===== src/rtl/clock_pkg.sv =====
// Shared types and constants for the programmable clock divider.
package clock_pkg;

    typedef enum logic [1:0] {
        ST_IDLE  = 2'b00,
        ST_RUN   = 2'b01,
        ST_DRAIN = 2'b10
    } state_t;

    localparam int DEF_DIV_WIDTH = 8;
    localparam int DEF_CNT_WIDTH = 16;
    localparam int MIN_RATIO     = 1;

endpackage


===== src/rtl/clock_div_counter.sv =====
// Period counter for the clock divider; flags the last cycle of a period
// and the point where the divided clock drops to its low half.
module clock_div_counter
    import clock_pkg::*;
#(
    parameter int DIV_WIDTH = DEF_DIV_WIDTH
) (
    input  logic                 clk,
    input  logic                 rst_n,
    input  logic                 run,
    input  logic [DIV_WIDTH-1:0] ratio,
    output logic                 at_wrap,
    output logic                 at_half
);

    logic [DIV_WIDTH-1:0] cnt_r;
    logic [DIV_WIDTH:0]   cnt_inc_s;
    logic [DIV_WIDTH:0]   ratio_inc_s;
    logic [DIV_WIDTH:0]   half_s;
    logic [DIV_WIDTH:0]   last_s;

    // ratio is never zero here, so last_s cannot underflow; half_s = ceil(ratio/2)
    always_comb begin
        cnt_inc_s   = {1'b0, cnt_r} + {{DIV_WIDTH{1'b0}}, 1'b1};
        ratio_inc_s = {1'b0, ratio} + {{DIV_WIDTH{1'b0}}, 1'b1};
        half_s      = {1'b0, ratio_inc_s[DIV_WIDTH:1]};
        last_s      = {1'b0, ratio} - {{DIV_WIDTH{1'b0}}, 1'b1};
        at_wrap     = ({1'b0, cnt_r} == last_s);
        at_half     = (cnt_inc_s == half_s) && !at_wrap;
    end

    // Counter held at zero while stopped, wraps on the last cycle of the period
    always_ff @(posedge clk or negedge rst_n) begin
        if (!rst_n) begin
            cnt_r <= '0;
        end else if (!run) begin
            cnt_r <= '0;
        end else if (at_wrap) begin
            cnt_r <= '0;
        end else begin
            cnt_r <= cnt_inc_s[DIV_WIDTH-1:0];
        end
    end

endmodule


===== src/rtl/clock_divider.sv =====
// Programmable clock divider: Tick enable pulse, Clk_Div observation clock,
// run/drain control and boundary-aligned ratio loads.
// Optional tick counter enabled by defining CLOCK_DIVIDER_TICK_COUNT_EN.
module clock_divider
    import clock_pkg::*;
#(
    parameter int DIV_WIDTH = DEF_DIV_WIDTH,
    parameter int DIV_RESET = 2,
    parameter int CNT_WIDTH = DEF_CNT_WIDTH
) (
    input  logic                 Clk,
    input  logic                 Resetn,
    input  logic                 Enable,
    input  logic [DIV_WIDTH-1:0] Div,
    input  logic                 Load,
    output logic                 Tick,
    output logic                 Clk_Div,
    output logic                 Running,
    output logic                 Load_Ack,
    output logic [CNT_WIDTH-1:0] Tick_Count
);

    localparam logic [DIV_WIDTH-1:0] RATIO_RST = DIV_WIDTH'(DIV_RESET);
    localparam logic [DIV_WIDTH-1:0] RATIO_MIN = DIV_WIDTH'(MIN_RATIO);

    function automatic logic [DIV_WIDTH-1:0] eff_ratio(input logic [DIV_WIDTH-1:0] d);
        if (d < RATIO_MIN) begin
            eff_ratio = RATIO_MIN;
        end else begin
            eff_ratio = d;
        end
    endfunction

    state_t               state_r;
    logic [DIV_WIDTH-1:0] ratio_r;
    logic [DIV_WIDTH-1:0] pend_div_r;
    logic                 pend_r;
    logic                 tick_r;
    logic                 clk_div_r;
    logic                 running_r;
    logic                 load_ack_r;
    logic                 run_s;
    logic                 apply_s;
    logic                 at_wrap_s;
    logic                 at_half_s;

    // A pending ratio lands immediately when idle, otherwise only at a period boundary
    always_comb begin
        run_s = (state_r != ST_IDLE);
        if (state_r == ST_IDLE) begin
            apply_s = pend_r;
        end else begin
            apply_s = pend_r && at_wrap_s;
        end
    end

    clock_div_counter #(
        .DIV_WIDTH (DIV_WIDTH)
    ) u_counter (
        .clk     (Clk),
        .rst_n   (Resetn),
        .run     (run_s),
        .ratio   (ratio_r),
        .at_wrap (at_wrap_s),
        .at_half (at_half_s)
    );

    // Pending ratio capture; a Load on the applying edge stays pending for the next boundary
    always_ff @(posedge Clk or negedge Resetn) begin
        if (!Resetn) begin
            pend_div_r <= '0;
            pend_r     <= 1'b0;
        end else if (Load) begin
            pend_div_r <= Div;
            pend_r     <= 1'b1;
        end else if (apply_s) begin
            pend_r     <= 1'b0;
        end else begin
            pend_r     <= pend_r;
        end
    end

    // Active ratio update and its acknowledge pulse
    always_ff @(posedge Clk or negedge Resetn) begin
        if (!Resetn) begin
            ratio_r    <= RATIO_RST;
            load_ack_r <= 1'b0;
        end else begin
            load_ack_r <= apply_s;
            if (apply_s) begin
                ratio_r <= eff_ratio(pend_div_r);
            end else begin
                ratio_r <= ratio_r;
            end
        end
    end

    // Run/drain FSM with registered Tick, Clk_Div and Running
    always_ff @(posedge Clk or negedge Resetn) begin
        if (!Resetn) begin
            state_r   <= ST_IDLE;
            tick_r    <= 1'b0;
            clk_div_r <= 1'b0;
            running_r <= 1'b0;
        end else begin
            case (state_r)
                ST_IDLE: begin
                    tick_r    <= 1'b0;
                    clk_div_r <= 1'b0;
                    if (Enable) begin
                        state_r   <= ST_RUN;
                        running_r <= 1'b1;
                    end else begin
                        state_r   <= ST_IDLE;
                        running_r <= 1'b0;
                    end
                end
                ST_RUN, ST_DRAIN: begin
                    tick_r <= at_wrap_s;
                    if (at_wrap_s && (state_r == ST_DRAIN) && !Enable) begin
                        state_r   <= ST_IDLE;
                        running_r <= 1'b0;
                        clk_div_r <= 1'b0;
                    end else begin
                        state_r   <= Enable ? ST_RUN : ST_DRAIN;
                        running_r <= 1'b1;
                        if (at_wrap_s) begin
                            clk_div_r <= 1'b1;
                        end else if (at_half_s) begin
                            clk_div_r <= 1'b0;
                        end else begin
                            clk_div_r <= clk_div_r;
                        end
                    end
                end
                default: begin
                    state_r   <= ST_IDLE;
                    tick_r    <= 1'b0;
                    clk_div_r <= 1'b0;
                    running_r <= 1'b0;
                end
            endcase
        end
    end

`ifdef CLOCK_DIVIDER_TICK_COUNT_EN
    logic [CNT_WIDTH-1:0] tick_cnt_r;
    logic                 tick_next_s;

    always_comb begin
        tick_next_s = run_s && at_wrap_s;
    end

    // Counts every issued Tick; the count already includes the Tick being raised
    always_ff @(posedge Clk or negedge Resetn) begin
        if (!Resetn) begin
            tick_cnt_r <= '0;
        end else if (tick_next_s) begin
            tick_cnt_r <= tick_cnt_r + CNT_WIDTH'(1);
        end else begin
            tick_cnt_r <= tick_cnt_r;
        end
    end

    assign Tick_Count = tick_cnt_r;
`else
    assign Tick_Count = '0;
`endif

    assign Tick     = tick_r;
    assign Clk_Div  = clk_div_r;
    assign Running  = running_r;
    assign Load_Ack = load_ack_r;

endmodule

===== config.mk =====
export PLATFORM = ihp-sg13g2
export DESIGN_NAME = clock_divider
export DESIGN_NICKNAME = d
export VERILOG_FILES = /design/src/rtl/clock_pkg.sv /design/src/rtl/clock_div_counter.sv /design/src/rtl/clock_divider.sv
export SDC_FILE = /design/constraint.sdc
export NUM_CORES = 1
export LEC_CHECK = 0
export BUFFER_PORTS_ARGS = -buffer_cell sg13g2_buf_2
export CORE_ASPECT_RATIO = 1.2
export CORE_MARGIN = 35
export CORE_UTILIZATION = 35
export DETAILED_ROUTE_END_ITERATION = 10
export PLACE_DENSITY_LB_ADDON = 0.05
export SLEW_MARGIN = 20
export SYNTH_ARGS = -nofsm -noshare
export SYNTH_HDL_FRONTEND = slang
export SYNTH_SLANG_ARGS = --single-unit

===== constraint.sdc =====
create_clock -name Clk -period 1.8 [get_ports Clk]
set_input_delay 0.27 -clock Clk [delete_from_list [all_inputs] [get_ports Clk]]
set_output_delay 0.27 -clock Clk [all_outputs]
set_load 0.02 [all_outputs]

==> results of run 1 <==
==> worst max-delay path: stages, from the launching register on <==
cell      delay [ps]
dfrbpq_1         220
or2_1            170
nor4_1           150
xnor2_1          110
or4_1            260
o21ai_1          170
nand2_2          110
buf_2            150
mux2_1           140
==> logic make-up after synthesis <==
logic type,synth area share (%)
compound gates,6.84
xor+xnor,9.56
buf+inv,8.52
flops,45.4
mux,9.23
other cells,0.217
simple gates,20.2
==> layer usage <==
| metal | part of all wire [%] | vias to the layer above |
|---|---|---|
| Metal1 | - | 724 |
| Metal2 | 57 | 577 |
| Metal3 | 42 | 12 |
| Metal4 | 0.73 | 0 |
| Metal5 | 0 | - |
==> worst paths after layout <==
check | start | to | cells after the start
worst max-delay path | ratio_r[3]$_DFFE_PN0P_ | ratio_r[4]$_DFFE_PN0P_ | 8
worst min-delay path | Enable | state_r[1]$_DFF_PN0_ | 2
worst max register to register | ratio_r[3]$_DFFE_PN0P_ | ratio_r[4]$_DFFE_PN0P_ | 8
worst min register to register | pend_r$_DFFE_PN0P_ | Load_Ack$_DFF_PN0_ | 2
max in group asynchronous | Resetn | ratio_r[2]$_DFFE_PN0P_ | 3
min in group asynchronous | Resetn | u_counter.cnt_r[0]$_DFF_PN0_ | 1
==> layout by cell type, fill, tap and decap left out, drive strengths merged <==
cell,count
a21o,2
a21oi,6
a221oi,3
a22oi,3
and2,2
and3,4
and4,1
buf,39
dfrbpq,31
inv,7
mux2,17
nand2,9
nand2b,7
nand3,8
nand3b,2
nand4,2
nor2,10
nor2b,8
nor3,6
nor4,6
o21ai,8
or2,4
or4,2
tielo,16
xnor2,16
xor2,6
==> flip-flops by register name, summed over array words and instances (netlist names) <==
| signal | cells |
|---|---|
| Running | 1 |
| Load_Ack | 1 |
| ratio_r | 8 |
| Clk_Div | 1 |
| Tick | 1 |
| pend_r | 1 |
| state_r | 2 |
| u_counter.cnt_r | 8 |
| pend_div_r | 8 |
==> report_power, final <==
group          internal, W  switching (W)  total [W]
clock network     0.000184       0.000160   0.000344
logic             0.000216       0.000214   0.000430
registers          0.00105      0.0000805    0.00113
total              0.00145       0.000455    0.00191
==> stage by stage <==
stage               cell area (sq um)  std cells  utilization [%]
floorplan                        3450        211                -
global placement                 3450        215             38.0
detailed placement               3450        215             38.0
CTS                              3580        225             39.5
global route                     3580        225             39.5
finish                           3580        225             39.5
==> area by class of cell <==
class	instances	share of cell area [%]
multi-input cells	132	42.8
flip-flops and latches	31	42.4
repair buffers	30	6.89
clock buffers	9	3.65
tie cells	16	3.24
inverters	6	0.912
clock inverters	1	0.152
==> metrics, run 1 <==
pre-CTS setup slack=~210 ps; Final setup viols=0; routed wl Metal4=roughly 45 um; wl on Metal2=~3500 um; main flop type after synthesis=dfrbpq_1; Metal2 Usage GRT=7.89%; Antenna Cells=0; Max transition margin=about nine tenths; Worst Setup Start Kind=flip-flop; DR WL Metal3=~2600 um; IO Pins=32; final HPWL from detailed placement=about 5000 um; CP Capture Type=flip-flop; initial antenna violation count=0; CTS Hold Bufs=0; outcome=completed; Initial Util=a little under two fifths; Final Power=approximately 0.0019 W; drt drc=0; Core Rows=27; synthesis-stage register bit count=31; Final Slew Violations=0; most frequent cell after synthesis=dfrbpq_1; initial DRC count=46; share of layout cells above drive strength 1=between 10% and 20%; Total Die Area=between 20000 and 30000 sq um; Via density=about 5.8; Die W=~160 um; via count=around 1300; minimum clock period=roughly 1600 ps; clk_skew=between 6 and 7 ps; PnR worst setup slack=203 ps; pins over their fanout limit=0; Hold Fails Final Rpt=0; Well Taps=0; number of global-route vias before repair=roughly 1300; Metal4 Use GR=0%; Synth top area share=between 40 and 50%; root buffer cell=buf_4; Peak VDD IR=roughly 2.3 mV; antenna viol nets, final=0; Tot GR Track Use=3.10%; fmax=0.626 GHz; port bufs=15; commonest cells in the netlist=31 x dfrbpq_1, 18 x buf_1, 17 x mux2_1; Fin Hold WS=189 ps; PostCTS Resize Cnt=0; leading area contributor after synthesis=dfrbpq_1; Post-CTS Setup Bufs=0; GRT overflow=0; yosys warns=1; clock-pin slew on the worst setup and hold paths=30 ps; synth top area cells=dfrbpq_1 45%, mux2_1 9.2%, xnor2_1 6.9%; leakage power=352 nW; first-pass GRT wire length=around 9400 um; CTS tree=built; final net count=about 240; clock buffer count from CTS=9; WL final=between 6000 and 7000 um; Clock H-tree levels=3; Crit Path Max Fanout=7; Core ar.=9060 sq um; Clock Latency Late Sink=about 220 ps; Crit Path Class=reg -> reg; register area=1520 sq um; Required @ worst endpoint=1900 ps; period utilisation layout=between 80 and 90%; Detailed Routing Iterations Pass 1=4; Critical Path AT=roughly 1700 ps; synthesized instance count=196; die height=around 180 um; PD cells=around 530 nW/um^2; max cap viols=0; largest net degree at the start of global routing=9; Fin Setup TNS=0 ps; post-synthesis sequential area ratio=about 45%; layout filler cell count=slightly below 600; Post-Syn Area per Cell=17.1 sq um; worst reg2reg setup slack=between 200 and 250 ps; RSZ-0062 raised after global routing=false; Layout area overhead=7.17%; Hold WC Path Type=in -> reg; Wirelength per Cell=about 27 um; Metal3 Usage GRT=4.85%; post-synthesis instance area=about 3300 sq um; footprint of the multi-input gates=between 1500 and 2000 sq um; routability cong.=approximately 0.50; Slew @ Worst Pin=249 ps; clock sink count=31; clock buffer depth=2; GRT Max-Usage Layer=Metal2; Netlist cell types=32
Power figures use the tool's default switching activity.
==> run 2, diff against run 1 <==
--- a/config.mk
+++ b/config.mk
@@ -11,6 +11,7 @@
 export CORE_UTILIZATION = 35
 export DETAILED_ROUTE_END_ITERATION = 10
 export PLACE_DENSITY_LB_ADDON = 0.05
+export REMOVE_ABC_BUFFERS = 1
 export SLEW_MARGIN = 20
 export SYNTH_ARGS = -nofsm -noshare
 export SYNTH_HDL_FRONTEND = slang
==> metrics, run 2 (synthesized netlist as in run 1, its figures left out) <==
outcome=completed; Detailed Routing Iterations Pass 1=4; share of layout cells above drive strength 1=between 10% and 20%; CTS Hold Bufs=0; Layout area overhead=7.11%; Critical Path AT=~1700 ps; IO Pins=32; Fin Hold WS=186 ps; Clock H-tree levels=3; CP Capture Type=flip-flop; Core Rows=27; PD cells=around 540 nW/um^2; PnR worst setup slack=about 160 ps; Metal3 Usage GRT=under 10%; minimum clock period=1640 ps; Hold WC Path Type=in -> reg; root buffer cell=buf_4; Max transition margin=between 90% and 100%; fmax=approximately 0.61 GHz; Initial Util=between 30 and 40%; largest net degree at the start of global routing=9; Metal4 Use GR=0%; Non-Filler Instances=between 200 and 250; biggest regs=pend_div_r (8), ratio_r (8), u_counter.cnt_r (8); antenna viol nets, final=0; Peak VDD IR=about 3.9 mV; initial DRC count=66; routability cong.=between 0.5 and 0.6; max cap viols=0; Hold Fails Final Rpt=0; final HPWL from detailed placement=between 5000 and 6000 um; clock buffer depth=2; Core ar.=slightly above 9000 sq um; CTS tree=built; number of global-route vias before repair=1453; GRT Max-Usage Layer=Metal2; Total Die Area=28200 sq um; period utilisation layout=roughly nine tenths; pre-CTS setup slack=between 150 and 200 ps; PostCTS Resize Cnt=0; GRT overflow=0; Placed Instances=roughly 210; first-pass GRT wire length=9910 um; Die W=159 um; Final Power=0.00192 W; most frequent cells in the layout=31 x dfrbpq_1, 17 x mux2_1, 16 x xnor2_1, 16 x tielo, 15 x buf_2; WL final=6460 um; Clock Latency Late Sink=between 200 and 250 ps; Fin Setup TNS=0 ps; via count=about 1400; Worst Setup Start Kind=flip-flop; Final setup viols=0; Antenna Cells=0; Final Slew Violations=0; Required @ worst endpoint=between 1500 and 2000 ps; Well Taps=0; Post-CTS Setup Bufs=0; RSZ-0062 raised after global routing=false; CP Cell Sequence=nand2b_1 > buf_1 > nor3_2 > nand4_1 > and3_1 > o21ai_1 > nand2_2 > buf_4 > mux2_1; drt drc=0; clock-pin slew on the worst setup and hold paths=40 ps; initial antenna violation count=0; most common cell after layout, fill and taps aside=dfrbpq_1; clock sink count=31; port bufs=15; die height=177 um; CP peak stage delay=about 260 ps; Metal2 Usage GRT=~7.7%; clock buffer count from CTS=9; critical path's slowest cell=dfrbpq_1; Tot GR Track Use=under 10%; final net count=around 240; clk_skew=approximately 4.6 ps; Slew @ Worst Pin=237 ps; Wirelength per Cell=28.8 um; Crit Path Class=reg -> reg; Via density=~6.1; pins over their fanout limit=0; Crit Path Max Fanout=8; leakage power=around 360 nW
run 2: per-stage QoR:
| stage | instance area, sq um | util [%] |
|---|---|---|
| 2_1_floorplan | 3200 | - |
| 3_3_place_gp | 3440 | 38.0 |
| 3_5_place_dp | 3440 | 38.0 |
| 4_1_cts | 3580 | 39.5 |
| 5_1_grt | 3580 | 39.5 |
| 6_report | 3580 | 39.5 |
run 2: final cells by class:
cell class                      count  area (sq um)
Fill cell                         568          5480
Multi-Input combinational cell    132          1530
Sequential cell                    31          1520
Timing Repair Buffer               29           245
Clock buffer                        9           131
Tie cell                           16           116
Inverter                            6          32.7
Clock inverter                      1          5.44
run 2: critical path: cells and delay by family, from the launching register on:
family / cells / cell delay, ps
simple gates: 5 / 700
flops: 1 / 260
mux: 1 / 130
buf+inv: 2 / 240
compound gates: 1 / 180
run 2: path summary, 6_finish.rpt:
kind | to | depth (start not counted) | start | slack [ps]
worst max register to register | ratio_r[1]$_DFFE_PN1P_ | 9 | ratio_r[1]$_DFFE_PN1P_ | 160
max in group asynchronous | ratio_r[1]$_DFFE_PN1P_ | 3 | Resetn | 1070
worst max-delay path | ratio_r[1]$_DFFE_PN1P_ | 9 | ratio_r[1]$_DFFE_PN1P_ | 160
worst min-delay path | state_r[1]$_DFF_PN0_ | 2 | Enable | 190
worst min register to register | pend_r$_DFFE_PN0P_ | 2 | pend_r$_DFFE_PN0P_ | 310
min in group asynchronous | pend_div_r[7]$_DFFE_PN0P_ | 1 | Resetn | 270
run 2: where the power goes:
part | internal [W] | total [W] | switching, W
Sequential | 0.00105 | 0.00115 | 0.0000934
Combinational | 0.000216 | 0.000432 | 0.000217
Clock | 0.000184 | 0.000342 | 0.000158
Total | 0.00145 | 0.00192 | 0.000468
run 2: metal layers:
layer	up-vias	wire, um
Metal5	-	0
Metal4	0	171
Metal3	30	3010
Metal2	620	3280
Metal1	719	-
==> run 3, diff against run 2 <==
==> constraint.sdc (replaced) <==
create_clock -name Clk -period 1.35 [get_ports Clk]
set_input_delay 0.2025 -clock Clk [delete_from_list [all_inputs] [get_ports Clk]]
set_output_delay 0.2025 -clock Clk [all_outputs]
set_load 0.02 [all_outputs]
==> metrics, run 3 (synthesized netlist as in run 1, its figures left out) <==
GRT overflow=0; port bufs=15; Crit Path Class=reg -> reg; PnR worst setup slack=-73.2 ps; fmax=between 0.7 and 0.8 GHz; initial DRC count=62; pins over their fanout limit=0; PD cells=679 nW/um^2; Final setup viols=14; register area=1520 sq um; final net count=277; first-pass GRT wire length=~10000 um; clock sink count=31; Tot GR Track Use=3.23%; footprint of the multi-input gates=approximately 1600 sq um; clk_skew=about 6 ps; leakage power=about 330 nW; Core Rows=27; Required @ worst endpoint=~1500 ps; Peak VDD IR=~4 mV; number of global-route vias before repair=1529; Final Power=0.00271 W; Slew @ Worst Pin=about 240 ps; minimum clock period=1420 ps; antenna viol nets, final=0; Clock H-tree levels=3; clock-pin slew on the worst setup and hold paths=approximately 40 ps; Initial Util=between 30% and 40%; period utilisation layout=105%; initial antenna violation count=0; CTS tree=built; pre-CTS setup slack=-106 ps; share of layout cells above drive strength 1=between 20% and 30%; Crit Path Max Fanout=4; Antenna Cells=0; Worst Setup Start Kind=flip-flop; Final Slew Violations=0; most frequent cells in the layout=42 x buf_1, 28 x dfrbpq_1, 22 x buf_2; die height=177 um; Via density=5.69; failing checks=negative setup slack; Finished Core Util=between 40 and 50%; via count=between 1500 and 2000; Hold Fails Final Rpt=0; Clock Latency Late Sink=220 ps; Max transition margin=roughly 90%; CP Capture Type=flip-flop; routability cong.=roughly 0.52; Hold Crit Depth=2; outcome=complete, but fails checks; final HPWL from detailed placement=about 5400 um; Wirelength per Cell=~25 um; biggest regs=pend_div_r (8), ratio_r (8), u_counter.cnt_r (8); layout filler cell count=approximately 560; CTS Hold Bufs=0; Layout area overhead=19.4%; Hold WC Path Type=in -> reg; clock buffer depth=2; max cap viols=0; Reg2Reg Depth=10; WL final=6560 um; Well Taps=0; largest net degree at the start of global routing=9; clock buffer count from CTS=9; drt drc=0; Detailed Routing Iterations Pass 1=4; root buffer cell=buf_4; Die W=approximately 160 um; Critical Path AT=between 1500 and 2000 ps; RSZ-0062 raised after global routing=true; most common cell after layout, fill and taps aside=buf_1; Core ar.=around 9000 sq um; IO Pins=32; Total Die Area=around 28000 sq um
[run 3: cell count changes in the layout (fill, tap and decap cells not counted), moves of 2 or more]
cell	delta
buf_1	+29
buf_2	+7
nor2_1	-6
nor2_2	+6
dfrbpq_1	-3
dfrbpq_2	+3
buf_4	+2
buf_8	+2
nor4_1	-2
nor4_2	+2
[run 3: final timing paths]
path | startpoint | to | slack, ps
worst max-delay path | ratio_r[2]$_DFFE_PN0P_ | ratio_r[6]$_DFFE_PN0P_ | -70
worst min-delay path | Enable | state_r[1]$_DFF_PN0_ | 120
min in group asynchronous | Resetn | pend_div_r[6]$_DFFE_PN0P_ | 220
worst min register to register | pend_r$_DFFE_PN0P_ | pend_r$_DFFE_PN0P_ | 310
max in group asynchronous | Resetn | u_counter.cnt_r[7]$_DFF_PN0_ | 830
worst max register to register | ratio_r[2]$_DFFE_PN0P_ | ratio_r[6]$_DFFE_PN0P_ | -70
[run 3: worst max-delay path, stage by stage (launching register included)]
cell      delay (ps)
dfrbpq_2         200
nand2b_1         110
buf_2            120
nor3_2           140
buf_1            100
a21o_1            70
and3_1           140
o21ai_1          110
nand2_2           60
buf_2            100
mux2_1           160
[run 3: report_power, final]
group	total, W	switching [W]	internal [W]
combinational	0.000761	0.000369	0.000393
sequential	0.00149	0.0000790	0.00141
clock	0.000458	0.000212	0.000245
[run 3: layout make-up]
class / instances / area share, %
inverters: 6 / 0.818
clock inverters: 1 / 0.136
repair buffers: 69 / 14.9
tie cells: 16 / 2.91
multi-input cells: 132 / 39.8
clock buffers: 9 / 3.27
flip-flops and latches: 31 / 38.2
[run 3: through the flow]
step | std cells | instance area, sq um | hold slack (ps) | setup TNS, ps
detailed placement | 250 | 3720 | 305 | -914
finish | 264 | 3990 | 123 | -674
global placement | 250 | 3720 | 305 | -362
global route | 264 | 3990 | 105 | -2330
CTS | 264 | 3980 | 112 | -640
floorplan | 185 | 3200 | 255 | -3760
[run 3: per-layer routing]
metal / up-vias / GRT usage [%] / routed length [um]
Metal5: - / 0 / 0
Metal4: 0 / 0 / 207
Metal3: 37 / 5.47 / 3020
Metal2: 659 / 7.70 / 3340
Metal1: 807 / - / -
[run 3: repair_timing]
action / 4_1_cts / 5_1_grt
pin swaps: 10 / 7
endpoints found under the setup margin: 18 / 21
setup buffers: 4 / 0
resized for setup: 16 / 3
